--- config.mk ---
export PLATFORM = asap7
export DESIGN_NAME = ddr_port_arbiter
export DESIGN_NICKNAME = d
export VERILOG_FILES = /design/src/rtl/ddr_port_arbiter.sv
export SDC_FILE = /design/constraint.sdc
export NUM_CORES = 1
export LEC_CHECK = 0
export ABC_AREA = 1
export BUFFER_PORTS_ARGS = -buffer_cell BUFx4_ASAP7_75t_R
export CAP_MARGIN = 15
export CORE_UTILIZATION = 50
export CORNER = WC
export CTS_CLUSTER_SIZE = 20
export DETAILED_ROUTE_END_ITERATION = 10
export HOLD_SLACK_MARGIN = 2.0
export PLACE_DENSITY = 0.77
export SYNTH_ARGS = -nofsm -noshare
export SYNTH_HDL_FRONTEND = slang
export SYNTH_SLANG_ARGS = --single-unit
--- constraint.sdc ---
# times in ps, capacitances in fF
create_clock -name clk -period 760 [get_ports clk]
set_input_delay 76 -clock clk [delete_from_list [all_inputs] [get_ports clk]]
set_output_delay 76 -clock clk [all_outputs]
set_load 1 [all_outputs]
--- src/rtl/ddr_port_arbiter.sv ---
// Shares the MIG user port between wfc/bfc/dfc readers and the write-back unit.
// Define ARB_FIXED_PRIORITY_EN for fixed priority dfc > wfc > bfc > wb; otherwise round-robin.
module ddr_port_arbiter #(
    parameter int DDR_ADDR_LEN = 32,
    parameter int SINGLE_LEN   = 24,
    parameter int BURST_BYTES  = 64
) (
    input  logic                      clk,
    input  logic                      rst_n,
    input  logic [3:0]                req,
    input  logic [4*DDR_ADDR_LEN-1:0] req_addr,
    input  logic [4*SINGLE_LEN-1:0]   req_bytes,
    output logic [3:0]                gnt,
    output logic [3:0]                done,
    output logic [1:0]                switch,
    output logic                      mig_type,
    output logic                      app_en,
    output logic [2:0]                app_cmd,
    output logic [DDR_ADDR_LEN-1:0]   app_addr,
    input  logic                      app_rdy,
    input  logic                      app_rd_data_valid,
    input  logic                      app_wdf_wren,
    input  logic                      app_wdf_rdy
);

    localparam int BURST_SHIFT = $clog2(BURST_BYTES);
    localparam logic [SINGLE_LEN-1:0]   CNT_ONE   = SINGLE_LEN'(1);
    localparam logic [DDR_ADDR_LEN-1:0] ADDR_STEP = DDR_ADDR_LEN'(BURST_BYTES);

    typedef enum logic [2:0] {
        IDLE  = 3'd0,
        ARB   = 3'd1,
        CMD   = 3'd2,
        DRAIN = 3'd3,
        DONE  = 3'd4
    } state_t;

    state_t                  state_reg;
    logic [1:0]              owner_reg;
    logic [3:0]              gnt_reg;
    logic [3:0]              done_reg;
    logic [1:0]              switch_reg;
    logic                    mig_type_reg;
    logic                    app_en_reg;
    logic [2:0]              app_cmd_reg;
    logic [DDR_ADDR_LEN-1:0] app_addr_reg;
    logic [SINGLE_LEN-1:0]   cmds_reg;
    logic [SINGLE_LEN-1:0]   cmd_cnt_reg;
    logic [SINGLE_LEN-1:0]   beat_cnt_reg;

    logic [DDR_ADDR_LEN-1:0] addr_arr  [4];
    logic [SINGLE_LEN-1:0]   bytes_arr [4];

    generate
        for (genvar gi = 0; gi < 4; gi++) begin : g_unpack
            assign addr_arr[gi]  = req_addr[gi*DDR_ADDR_LEN +: DDR_ADDR_LEN];
            assign bytes_arr[gi] = req_bytes[gi*SINGLE_LEN +: SINGLE_LEN];
        end
    endgenerate

    logic       win_valid;
    logic [1:0] win_idx;

`ifdef ARB_FIXED_PRIORITY_EN
    // Later assignments override earlier ones, so the last test is the highest priority.
    always_comb begin
        win_valid = |req;
        win_idx   = 2'd3;
        if (req[1]) win_idx = 2'd1;
        if (req[0]) win_idx = 2'd0;
        if (req[2]) win_idx = 2'd2;
    end
`else
    logic [1:0] last_owner_reg;
    logic [1:0] cand;

    // Scan from furthest to nearest so the requester right after the last owner wins.
    always_comb begin
        win_valid = 1'b0;
        win_idx   = 2'd0;
        cand      = 2'd0;
        for (int k = 4; k >= 1; k--) begin
            cand = last_owner_reg + 2'(k);
            if (req[cand]) begin
                win_valid = 1'b1;
                win_idx   = cand;
            end
        end
    end
`endif

    logic [SINGLE_LEN:0]   bytes_round;
    logic [SINGLE_LEN-1:0] cmds_next;
    logic                  beat;
    logic                  last_accept;

    assign bytes_round = {1'b0, bytes_arr[win_idx]} + (SINGLE_LEN+1)'(BURST_BYTES - 1);
    assign cmds_next   = SINGLE_LEN'(bytes_round >> BURST_SHIFT);
    assign beat        = mig_type_reg ? (app_wdf_wren & app_wdf_rdy) : app_rd_data_valid;
    assign last_accept = (cmd_cnt_reg + CNT_ONE) == cmds_reg;

    always_ff @(posedge clk or negedge rst_n) begin
        if (!rst_n) begin
            state_reg      <= IDLE;
            owner_reg      <= 2'd0;
            gnt_reg        <= 4'd0;
            done_reg       <= 4'd0;
            switch_reg     <= 2'd0;
            mig_type_reg   <= 1'b0;
            app_en_reg     <= 1'b0;
            app_cmd_reg    <= 3'd0;
            app_addr_reg   <= '0;
            cmds_reg       <= '0;
            cmd_cnt_reg    <= '0;
            beat_cnt_reg   <= '0;
`ifndef ARB_FIXED_PRIORITY_EN
            last_owner_reg <= 2'd3;
`endif
        end else begin
            case (state_reg)
                IDLE: begin
                    if (|req) state_reg <= ARB;
                end
                ARB: begin
                    if (win_valid) begin
                        owner_reg    <= win_idx;
                        gnt_reg      <= 4'b0001 << win_idx;
                        switch_reg   <= win_idx + 2'd1;
                        mig_type_reg <= (win_idx == 2'd3);
                        app_cmd_reg  <= (win_idx == 2'd3) ? 3'b000 : 3'b001;
                        app_addr_reg <= addr_arr[win_idx];
                        cmds_reg     <= cmds_next;
                        cmd_cnt_reg  <= '0;
                        beat_cnt_reg <= '0;
                        if (cmds_next == '0) begin
                            state_reg <= DONE;
                            done_reg  <= 4'b0001 << win_idx;
                        end else begin
                            state_reg <= CMD;
                        end
                    end else begin
                        state_reg <= IDLE;
                    end
                end
                CMD: begin
                    if (beat) beat_cnt_reg <= beat_cnt_reg + CNT_ONE;
                    // First CMD cycle only raises app_en; accepts are counted from then on.
                    if (!app_en_reg) begin
                        app_en_reg <= 1'b1;
                    end else if (app_rdy) begin
                        app_addr_reg <= app_addr_reg + ADDR_STEP;
                        cmd_cnt_reg  <= cmd_cnt_reg + CNT_ONE;
                        if (last_accept) begin
                            app_en_reg <= 1'b0;
                            state_reg  <= DRAIN;
                        end
                    end
                end
                DRAIN: begin
                    if (beat) beat_cnt_reg <= beat_cnt_reg + CNT_ONE;
                    if (beat_cnt_reg == cmds_reg) begin
                        state_reg <= DONE;
                        done_reg  <= 4'b0001 << owner_reg;
                    end
                end
                DONE: begin
                    done_reg       <= 4'd0;
                    gnt_reg        <= 4'd0;
`ifndef ARB_FIXED_PRIORITY_EN
                    last_owner_reg <= owner_reg;
`endif
                    state_reg      <= IDLE;
                end
                default: state_reg <= IDLE;
            endcase
        end
    end

    assign gnt      = gnt_reg;
    assign done     = done_reg;
    assign switch   = switch_reg;
    assign mig_type = mig_type_reg;
    assign app_en   = app_en_reg;
    assign app_cmd  = app_cmd_reg;
    assign app_addr = app_addr_reg;

`ifndef SYNTHESIS
    // Owners must hold req until their done pulse.
    a_req_held: assert property (@(posedge clk) disable iff (!rst_n)
        ((gnt_reg & ~req & ~done_reg) == 4'd0));
`endif

endmodule
==> metrics, run 1 <==
worst r2r src last_owner_reg[0]; Synth cell types 41; layout net count 2,145; Synth area leader DFFASRHQNx1; FFs w/ async S/R, synth 1.00; kind of critical path register to register; total power 0.000425 W; Inserted Clock Buffers 17; Slew headroom 0.140; CP Max Fanout 13; RSZ-0062 raised after global routing true; Finished Core Util 0.681; number of global-route vias before repair 13,800; P per Cell Area 1890 nW/µm²; Area Growth Syn to Fin 35.0%; final number of hold-violating endpoints 0; period utilization 1.14; Worst path max stage delay 93 ps; depth of the CTS H-tree 4; Max-cap violations 0; max reg flops 32; Slew @ Worst Pin 275 ps; gpl congestion 0.608; Die Area 409 µm²; Mapped Cells 1,358; via count 14,700; most frequent cell after synthesis INVx1; final worst slack -105 ps; Synth Register Bits 119; peak supply drop 1.02 mV; Initial Util 0.505; Largest delay share family, worst path simple AND/OR/NAND/NOR gates; Num Clock Sinks 119; DIE WIDTH 20.2 µm; row count 67; post-DR vias/cell 7.14; failing checks setup timing; chip height 20.2 µm; cell area after layout 224 µm²; clock skew after layout 8.41 ps; Place WS -113 ps; WL/cell 2.20 µm; Buf/Inv on CP 5; Reg clk slew, reported paths 24 ps; setup slack, reg-to-reg -105 ps; Overall Global Routing Usage 0.133; status complete, but fails checks; CP Launch Type register; fin crit period 865 ps; crit-path cells BUFx6f, BUFx2, AND2x4, OAI21x1, BUFx3, OAI21x1, NAND2x1, AOI21x1, BUFx6f, BUFx6f, OAI21x1, NAND2x1, NAND2x1, NOR2x1, NAND3x2, XOR2x2, NOR2x1, NAND2x1, NOR2x1, NAND3x1, AOI21x1, NAND2x1, NAND2x1; Routed Antenna Nets 0; Seq/Total Area, Yosys 0.272; Leak 2840 nW; Longest Clk Path Bufs 2; Mean Syn Cell Area 0.122 µm²; first-pass GRT wire length 7.04 mm; fin. max-slew vios 0; Fin Setup TNS -749 ps; largest net degree at the start of global routing 78; most frequent cells after synthesis INVx1, NAND2x1, DFFASRHQNx1, NOR2x1, OAI21x1; Highest Clock Rate 1160 MHz; Ports 281; Final HPWL DP 3.64 mm; Arr. time, crit path 958 ps; insertion delay to the later sink of the worst-skew pair 127 ps; DR pass1 iterations 4; worst r2r dst done[0]; CTS tree built; hold crit path type input port to async pin; placed inst area 212 µm²; DRC 0; main area contributors after synthesis DFFASRHQNx1, NAND2x1, OAI21x1, AOI21x1, NOR2x1; Overflow after GRT 0; Critical Path Sink Type register; root buf cell BUFx4; Required @ worst endpoint 852 ps; Final setup viols 18; Post-Syn Area 166 µm²; Main synth FF type DFFASRHQNx1; n_diodes 0; cell mode on critical path NAND2x1; layout cell share with drive strength beyond 1 0.374; reg2reg path depth 23; Yosys warnings 1; WL final 4.52 mm; core area 329 µm²; slowest CP cell DFFASRHQNx1; number of DRC markers in iteration 0 247; Synth top area share 0.272; PortBufs 278
per-stage QoR:
stage,instances,hold WS [ps]
2_1_floorplan,1477,33.2
3_3_place_gp,1980,84.8
3_5_place_dp,1980,85.2
4_1_cts,2045,17.2
5_1_grt,2058,18.0
6_report,2058,21.2
area by class of cell:
cell class | count | area, µm²
repair buffers | 492 | 47.9
tie cells | 121 | 5.29
clock buffers | 21 | 4.10
flip-flops and latches | 119 | 45.1
multi-input cells | 968 | 108
clock inverters | 11 | 1.28
well taps | 134 | 3.91
fillers | 1696 | 105
inverters | 192 | 8.56
tightest hold or removal path, stage by stage:
cell and delay, ps:
BUFx2 19, BUFx2 23, BUFx5 80
cell usage in the layout, fill, tap and decap left out, types with 4 or more instances in the layout:
cell           n
NOR2x2        19
AO32x1        15
BUFx6f        31
BUFx2        137
OAI22x1       13
AOI21x1      104
AO221x1       16
AND2x4         5
INVx2          5
AOI211x1       4
NAND2x2       19
BUFx3         36
AND3x1        44
BUFx4        278
XOR2x2        43
INVx1        184
AND2x2        32
XNOR2x2       23
NOR2x1       103
BUFx10        21
OA22x2        12
AO21x1        89
NAND3x1       15
AND5x1        12
AND4x1         5
OR4x1          6
TIEHIx1      119
DFFASRHQNx1  119
OR3x1         18
AOI22x1       12
OA21x2        21
AO22x1        55
INVx3          5
OAI21x1      112
NAND2x1      155
logic make-up (layout without fill, tap and decap cells):
group	count (synthesis)	count (layout)	synth area share
xor+xnor	66	66	0.0637
simple gates	446	446	0.258
compound gates	456	456	0.319
flops	119	119	0.272
buf+inv	269	716	0.0871
other cells	2	121	0.000527
routing by layer:
| layer | up-vias | routed length, µm | global-route usage |
|---|---|---|---|
| M3 | 1065 | 2270 | 0.277 |
| M1 | 5558 | - | - |
| M5 | 0 | 233 | 0.0394 |
| M7 | - | 0 | 0 |
| M4 | 227 | 494 | 0.0392 |
| M2 | 7851 | 1530 | 0.293 |
| M6 | 0 | 0 | 0 |
power by group:
part / switching [W] / internal [W]
Combinational: 0.0000713 / 0.0000740
Sequential: 0.00000616 / 0.000109
Clock: 0.0000681 / 0.0000940
Total: 0.000146 / 0.000277
what timing repair did:
| action | CTS | global route |
|---|---|---|
| pin swaps | 37 | 23 |
| endpoints found under the hold margin | 43 | 1 |
| setup endpoints to repair | 72 | 56 |
| hold buffers | 1 | 1 |
| cloned | 6 | 0 |
| setup buffers | 26 | 13 |
| gates resized for setup | 47 | 31 |
how the worst max path moves through the flow:
stage / startpoint / end / slack, ps / depth (start not counted)
2_1_floorplan: last_owner_reg[0] / done[0] / -99 / 21
3_3_place_gp: last_owner_reg[1] / done[3] / -98 / 21
3_5_place_dp: last_owner_reg[1] / done[0] / -113 / 21
4_1_cts: last_owner_reg[0] / done[0] / -99 / 24
5_1_grt: last_owner_reg[0] / done[0] / -143 / 24
6_report: last_owner_reg[0] / done[0] / -105 / 23
Note: power is estimated with default switching activity, not from simulation.
==> run 2, diff against run 1 <==
==> constraint.sdc (replaced) <==
# times in ps, capacitances in fF
create_clock -name clk -period 760 [get_ports clk]
set_input_delay 190 -clock clk [delete_from_list [all_inputs] [get_ports clk]]
set_output_delay 190 -clock clk [all_outputs]
set_load 1 [all_outputs]
==> metrics, run 2 (synthesis results as in run 1) <==
status complete, but fails checks; failing checks setup timing; Final setup viols 23; largest net degree at the start of global routing 67; Overall Global Routing Usage 0.132; Die Area 409 µm²; CP Launch Type register; Num Clock Sinks 119; DRT M2 WL 1.52 mm; insertion delay to the later sink of the worst-skew pair 125 ps; Leak 2870 nW; hold buffer count at cts 0; Max-cap violations 0; max reg flops 32; most frequent cells in the layout BUFx4, INVx1, NAND2x1; PortBufs 278; final worst slack -122 ps; first-pass GRT wire length 6.96 mm; DR pass1 iterations 4; CTS tree built; Reg clk slew, reported paths 24 ps; layout cell share with drive strength beyond 1 0.385; Overflow after GRT 0; DR WL M3 2.20 mm; via count 14,600; core area 329 µm²; placed inst area 215 µm²; gpl congestion 0.647; Layout fillers 1,705; row count 67; Final HPWL DP 3.64 mm; Longest Clk Path Bufs 2; period utilization 1.16; P per Cell Area 1900 nW/µm²; peak supply drop 1.33 mV; DRC 0; clock skew after layout 9.43 ps; WL final 4.45 mm; n_diodes 0; Slew @ Worst Pin 216 ps; root buf cell BUFx4; cell area after layout 227 µm²; kind of critical path register to register; Finished Core Util 0.690; Arr. time, crit path 971 ps; Highest Clock Rate 1130 MHz; layout net count 2,167; hold crit path type register to register; total power 0.000430 W; Ports 281; final instance count without filler cells 2,080; M4 WL post-DR 502 µm; Inserted Clock Buffers 17; CP Max Fanout 7; number of DRC markers in iteration 0 367; Critical Path Sink Type register; post-DR vias/cell 7.02; fin. max-slew vios 0; Routed Antenna Nets 0; final number of hold-violating endpoints 0; most common cell after layout, fill and taps aside BUFx4; RSZ-0062 raised after global routing true; Required @ worst endpoint 849 ps; Slew headroom 0.324; WL/cell 2.14 µm; depth of the CTS H-tree 4; chip height 20.2 µm; fin crit period 882 ps; dpl cells 2,003; Area Growth Syn to Fin 36.7%; number of global-route vias before repair 13,900; DIE WIDTH 20.2 µm; Initial Util 0.505
run 2: layer usage:
layer  vias up  track usage  part of all wire
M2        7779        0.292              0.34
M5           0       0.0409             0.051
M3        1019        0.271              0.49
M7           -            0                 0
M6           0            0                 0
M4         208       0.0400              0.11
M1        5602            -                 -
run 2: layout make-up:
| cell class | instances | area, µm² | share of cell area |
|---|---|---|---|
| multi-input combinational | 968 | 108 | 0.477 |
| timing repair buffer | 514 | 50.1 | 0.221 |
| sequential | 119 | 45.1 | 0.199 |
| inverter | 192 | 8.92 | 0.0393 |
| tie | 121 | 5.29 | 0.0233 |
| clock buffer | 21 | 4.10 | 0.0180 |
| tap | 134 | 3.91 | 0.0172 |
| clock inverter | 11 | 1.28 | 0.00565 |
run 2: path summary, 6_finish.rpt:
check                      depth (start not counted)  slack, ps     endpoint         startpoint
hold reg to reg                                    1         87    switch[0]          switch[0]
setup reg to reg                                  24       -122      done[2]  last_owner_reg[0]
hold / removal                                     1         87    switch[0]          switch[0]
setup / recovery                                  24       -122      done[2]  last_owner_reg[0]
min in group asynchronous                          1         96       gnt[3]              rst_n
max in group asynchronous                          2        481  app_addr[9]              rst_n
run 2: repair_timing:
item | in CTS | in global routing
resized for setup | 58 | 33
cloned | 3 | 0
pin swaps | 39 | 31
setup buffers | 27 | 17
endpoints found under the setup margin | 26 | 57
run 2: metrics by stage:
step	setup slack, ps	hold slack [ps]	setup TNS, ps
5_1_grt	-149	91.8	-1977
3_3_place_gp	-170	84.7	-5123
2_1_floorplan	-123	81.2	-1119
4_1_cts	-106	87.9	-1114
6_report	-122	87.0	-1320
3_5_place_dp	-184	88.1	-5738
run 2: where the power goes:
group	internal (W)	leakage (nW)	switching, W
clock network	0.0000939	102	0.0000672
registers	0.000108	274	0.00000614
logic	0.0000788	2490	0.0000731
run 2: worst max-delay path, cell delays in order (launching register included):
cell and delay (ps):
DFFASRHQNx1 106, BUFx6f 44, BUFx2 36, NAND2x1 21, AOI21x1 23, BUFx2 33, OR3x1 45, AOI21x1 47
BUFx6f 50, BUFx12f 30, AOI21x1 15, NOR2x1 32, NOR2x2 31, BUFx6f 33, NAND2x1 30, INVx1 22
NAND2x1 21, OAI21x1 20, NAND2x1 30, NAND2x1 20, NOR2x1 30, NAND3x1 26, AOI21x1 42, NAND2x1 27
NAND2x1 23
==> run 3, diff against run 2 <==
CELL_PAD_IN_SITES_DETAIL_PLACEMENT = 1   (was not set)
CELL_PAD_IN_SITES_GLOBAL_PLACEMENT = 1   (was not set)
CORE_UTILIZATION = 40   (was 50)
PLACE_DENSITY = 0.79   (was 0.77)
==> metrics, run 3 (synthesis results as in run 1) <==
depth of the CTS H-tree 4; Highest Clock Rate 1130 MHz; P per Cell Area 1860 nW/µm²; layout net count 2,174; Finished Core Util 0.555; PortBufs 278; CP Launch Type register; via count 14,700; WL final 4.96 mm; hold buffer count at cts 0; Overall Global Routing Usage 0.117; Slew headroom 0.334; number of global-route vias before repair 14,300; Critical Path Sink Type register; setup slack, reg-to-reg -123 ps; Routed Antenna Nets 0; post-DR vias/cell 6.99; failing checks setup timing; most common cell after layout, fill and taps aside BUFx4; Area Growth Syn to Fin 37.4%; final number of hold-violating endpoints 0; reg2reg path depth 24; Leak 2900 nW; n_diodes 0; period utilization 1.16; gpl congestion 0.584; clock skew after layout 8.73 ps; fin. max-slew vios 0; first-pass GRT wire length 7.57 mm; kind of critical path register to register; peak supply drop 1.11 mV; DR pass1 iterations 4; Initial Util 0.404; status complete, but fails checks; most frequent cells in the layout BUFx4, INVx1, NAND2x1; insertion delay to the later sink of the worst-skew pair 125 ps; max reg flops 32; Overflow after GRT 0; WL/cell 2.36 µm; Slew @ Worst Pin 213 ps; row count 75; DIE WIDTH 22.4 µm; chip height 22.4 µm; Num Clock Sinks 119; DRC 0; final instance count without filler cells 2,102; largest net degree at the start of global routing 54; Reg clk slew, reported paths 24 ps; Arr. time, crit path 994 ps; dpl cells 2,013; root buf cell BUFx4; core area 411 µm²; worst r2r dst done[0]; worst r2r src last_owner_reg[0]; Ports 281; number of DRC markers in iteration 0 268; fin crit period 883 ps; Layout fillers 3,062; final worst slack -123 ps; Final HPWL DP 4.01 mm; Max-cap violations 0; Longest Clk Path Bufs 2; Fin Setup TNS -1295 ps; layout cell share with drive strength beyond 1 0.387; Final setup viols 22; RSZ-0062 raised after global routing true; Inserted Clock Buffers 17; Required @ worst endpoint 871 ps; CTS tree built; hold crit path type input port to async pin; CP Max Fanout 7; Die Area 501 µm²
[run 3: cell types whose count changed in the layout (fill, tap and decap cells not counted), moves of 2 or more]
cell and change:
BUFx10 +2, NAND2x2 -5, BUFx5 +2, NAND2x1 +5, INVx2 +3, INVx3 +2, BUFx8 -2, BUFx3 +2
BUFx2 +3, AND3x2 -2, INVx1 -3
[run 3: timing repair]
item / in CTS / in global routing
setup endpoints to repair: 39 / 46
pin swaps: 23 / 38
gates resized for setup: 44 / 43
gates cloned: 5 / 0
setup buffers: 20 / 39
[run 3: stage by stage]
step / hold slack (ps) / area [µm²] / total power (W) / worst slack (ps)
floorplan: 81.2 / 173 / 0.000205 / -123
global placement: 84.3 / 215 / 0.000261 / -175
detailed placement: 87.8 / 215 / 0.000263 / -190
CTS: 78.6 / 224 / 0.000421 / -114
global route: 71.2 / 228 / 0.000439 / -163
finish: 76.5 / 228 / 0.000425 / -123
[run 3: final cells by class]
| class | instances | area (µm²) | share of cell area |
|---|---|---|---|
| Clock buffer | 19 | 3.75 | 0.0164 |
| Sequential cell | 119 | 45.1 | 0.198 |
| Inverter | 192 | 8.94 | 0.0392 |
| Timing Repair Buffer | 521 | 51.1 | 0.224 |
| Tap cell | 150 | 4.37 | 0.0192 |
| Clock inverter | 12 | 1.36 | 0.00594 |
| Multi-Input combinational cell | 968 | 108 | 0.475 |
| Tie cell | 121 | 5.29 | 0.0232 |
[run 3: power breakdown]
part	internal, W	total, W	switching (W)
clock network	0.0000875	0.000156	0.0000686
registers	0.000108	0.000114	0.00000566
logic	0.0000780	0.000154	0.0000737
total	0.000274	0.000425	0.000148
[run 3: per-layer routing]
layer | track usage | wire, µm
M7 | 0 | 0
M6 | 0 | 0
M5 | 0.0330 | 236
M4 | 0.0352 | 430
M3 | 0.252 | 2530
M2 | 0.249 | 1760
[run 3: how the worst max path moves through the flow]
stage	startpoint	end	slack (ps)	cells after the start
5_1_grt	last_owner_reg[0]	done[0]	-163	24
4_1_cts	last_owner_reg[0]	done[0]	-114	22
3_5_place_dp	req[2]	done[0]	-190	24
3_3_place_gp	req[2]	done[2]	-175	24
2_1_floorplan	req[2]	done[0]	-123	21
6_report	last_owner_reg[0]	done[0]	-123	24
[run 3: worst max-delay path, stage by stage, from the launching register on]
cell	delay, ps
DFFASRHQNx1	92
BUFx6f	41
BUFx12f	30
AND2x4	30
OAI21x1	40
NAND2x2	26
AOI21x1	36
BUFx6f	38
NAND2x2	22
AOI21x1	50
NAND2x1	30
AND2x2	39
NAND2x2	29
NAND2x2	33
BUFx3	36
OAI21x1	28
NAND2x1	25
NAND2x1	24
NOR2x1	23
NAND2x1	23
NOR2x1	24
NAND3x1	40
AOI21x1	42
NAND2x1	38
NAND2x1	19
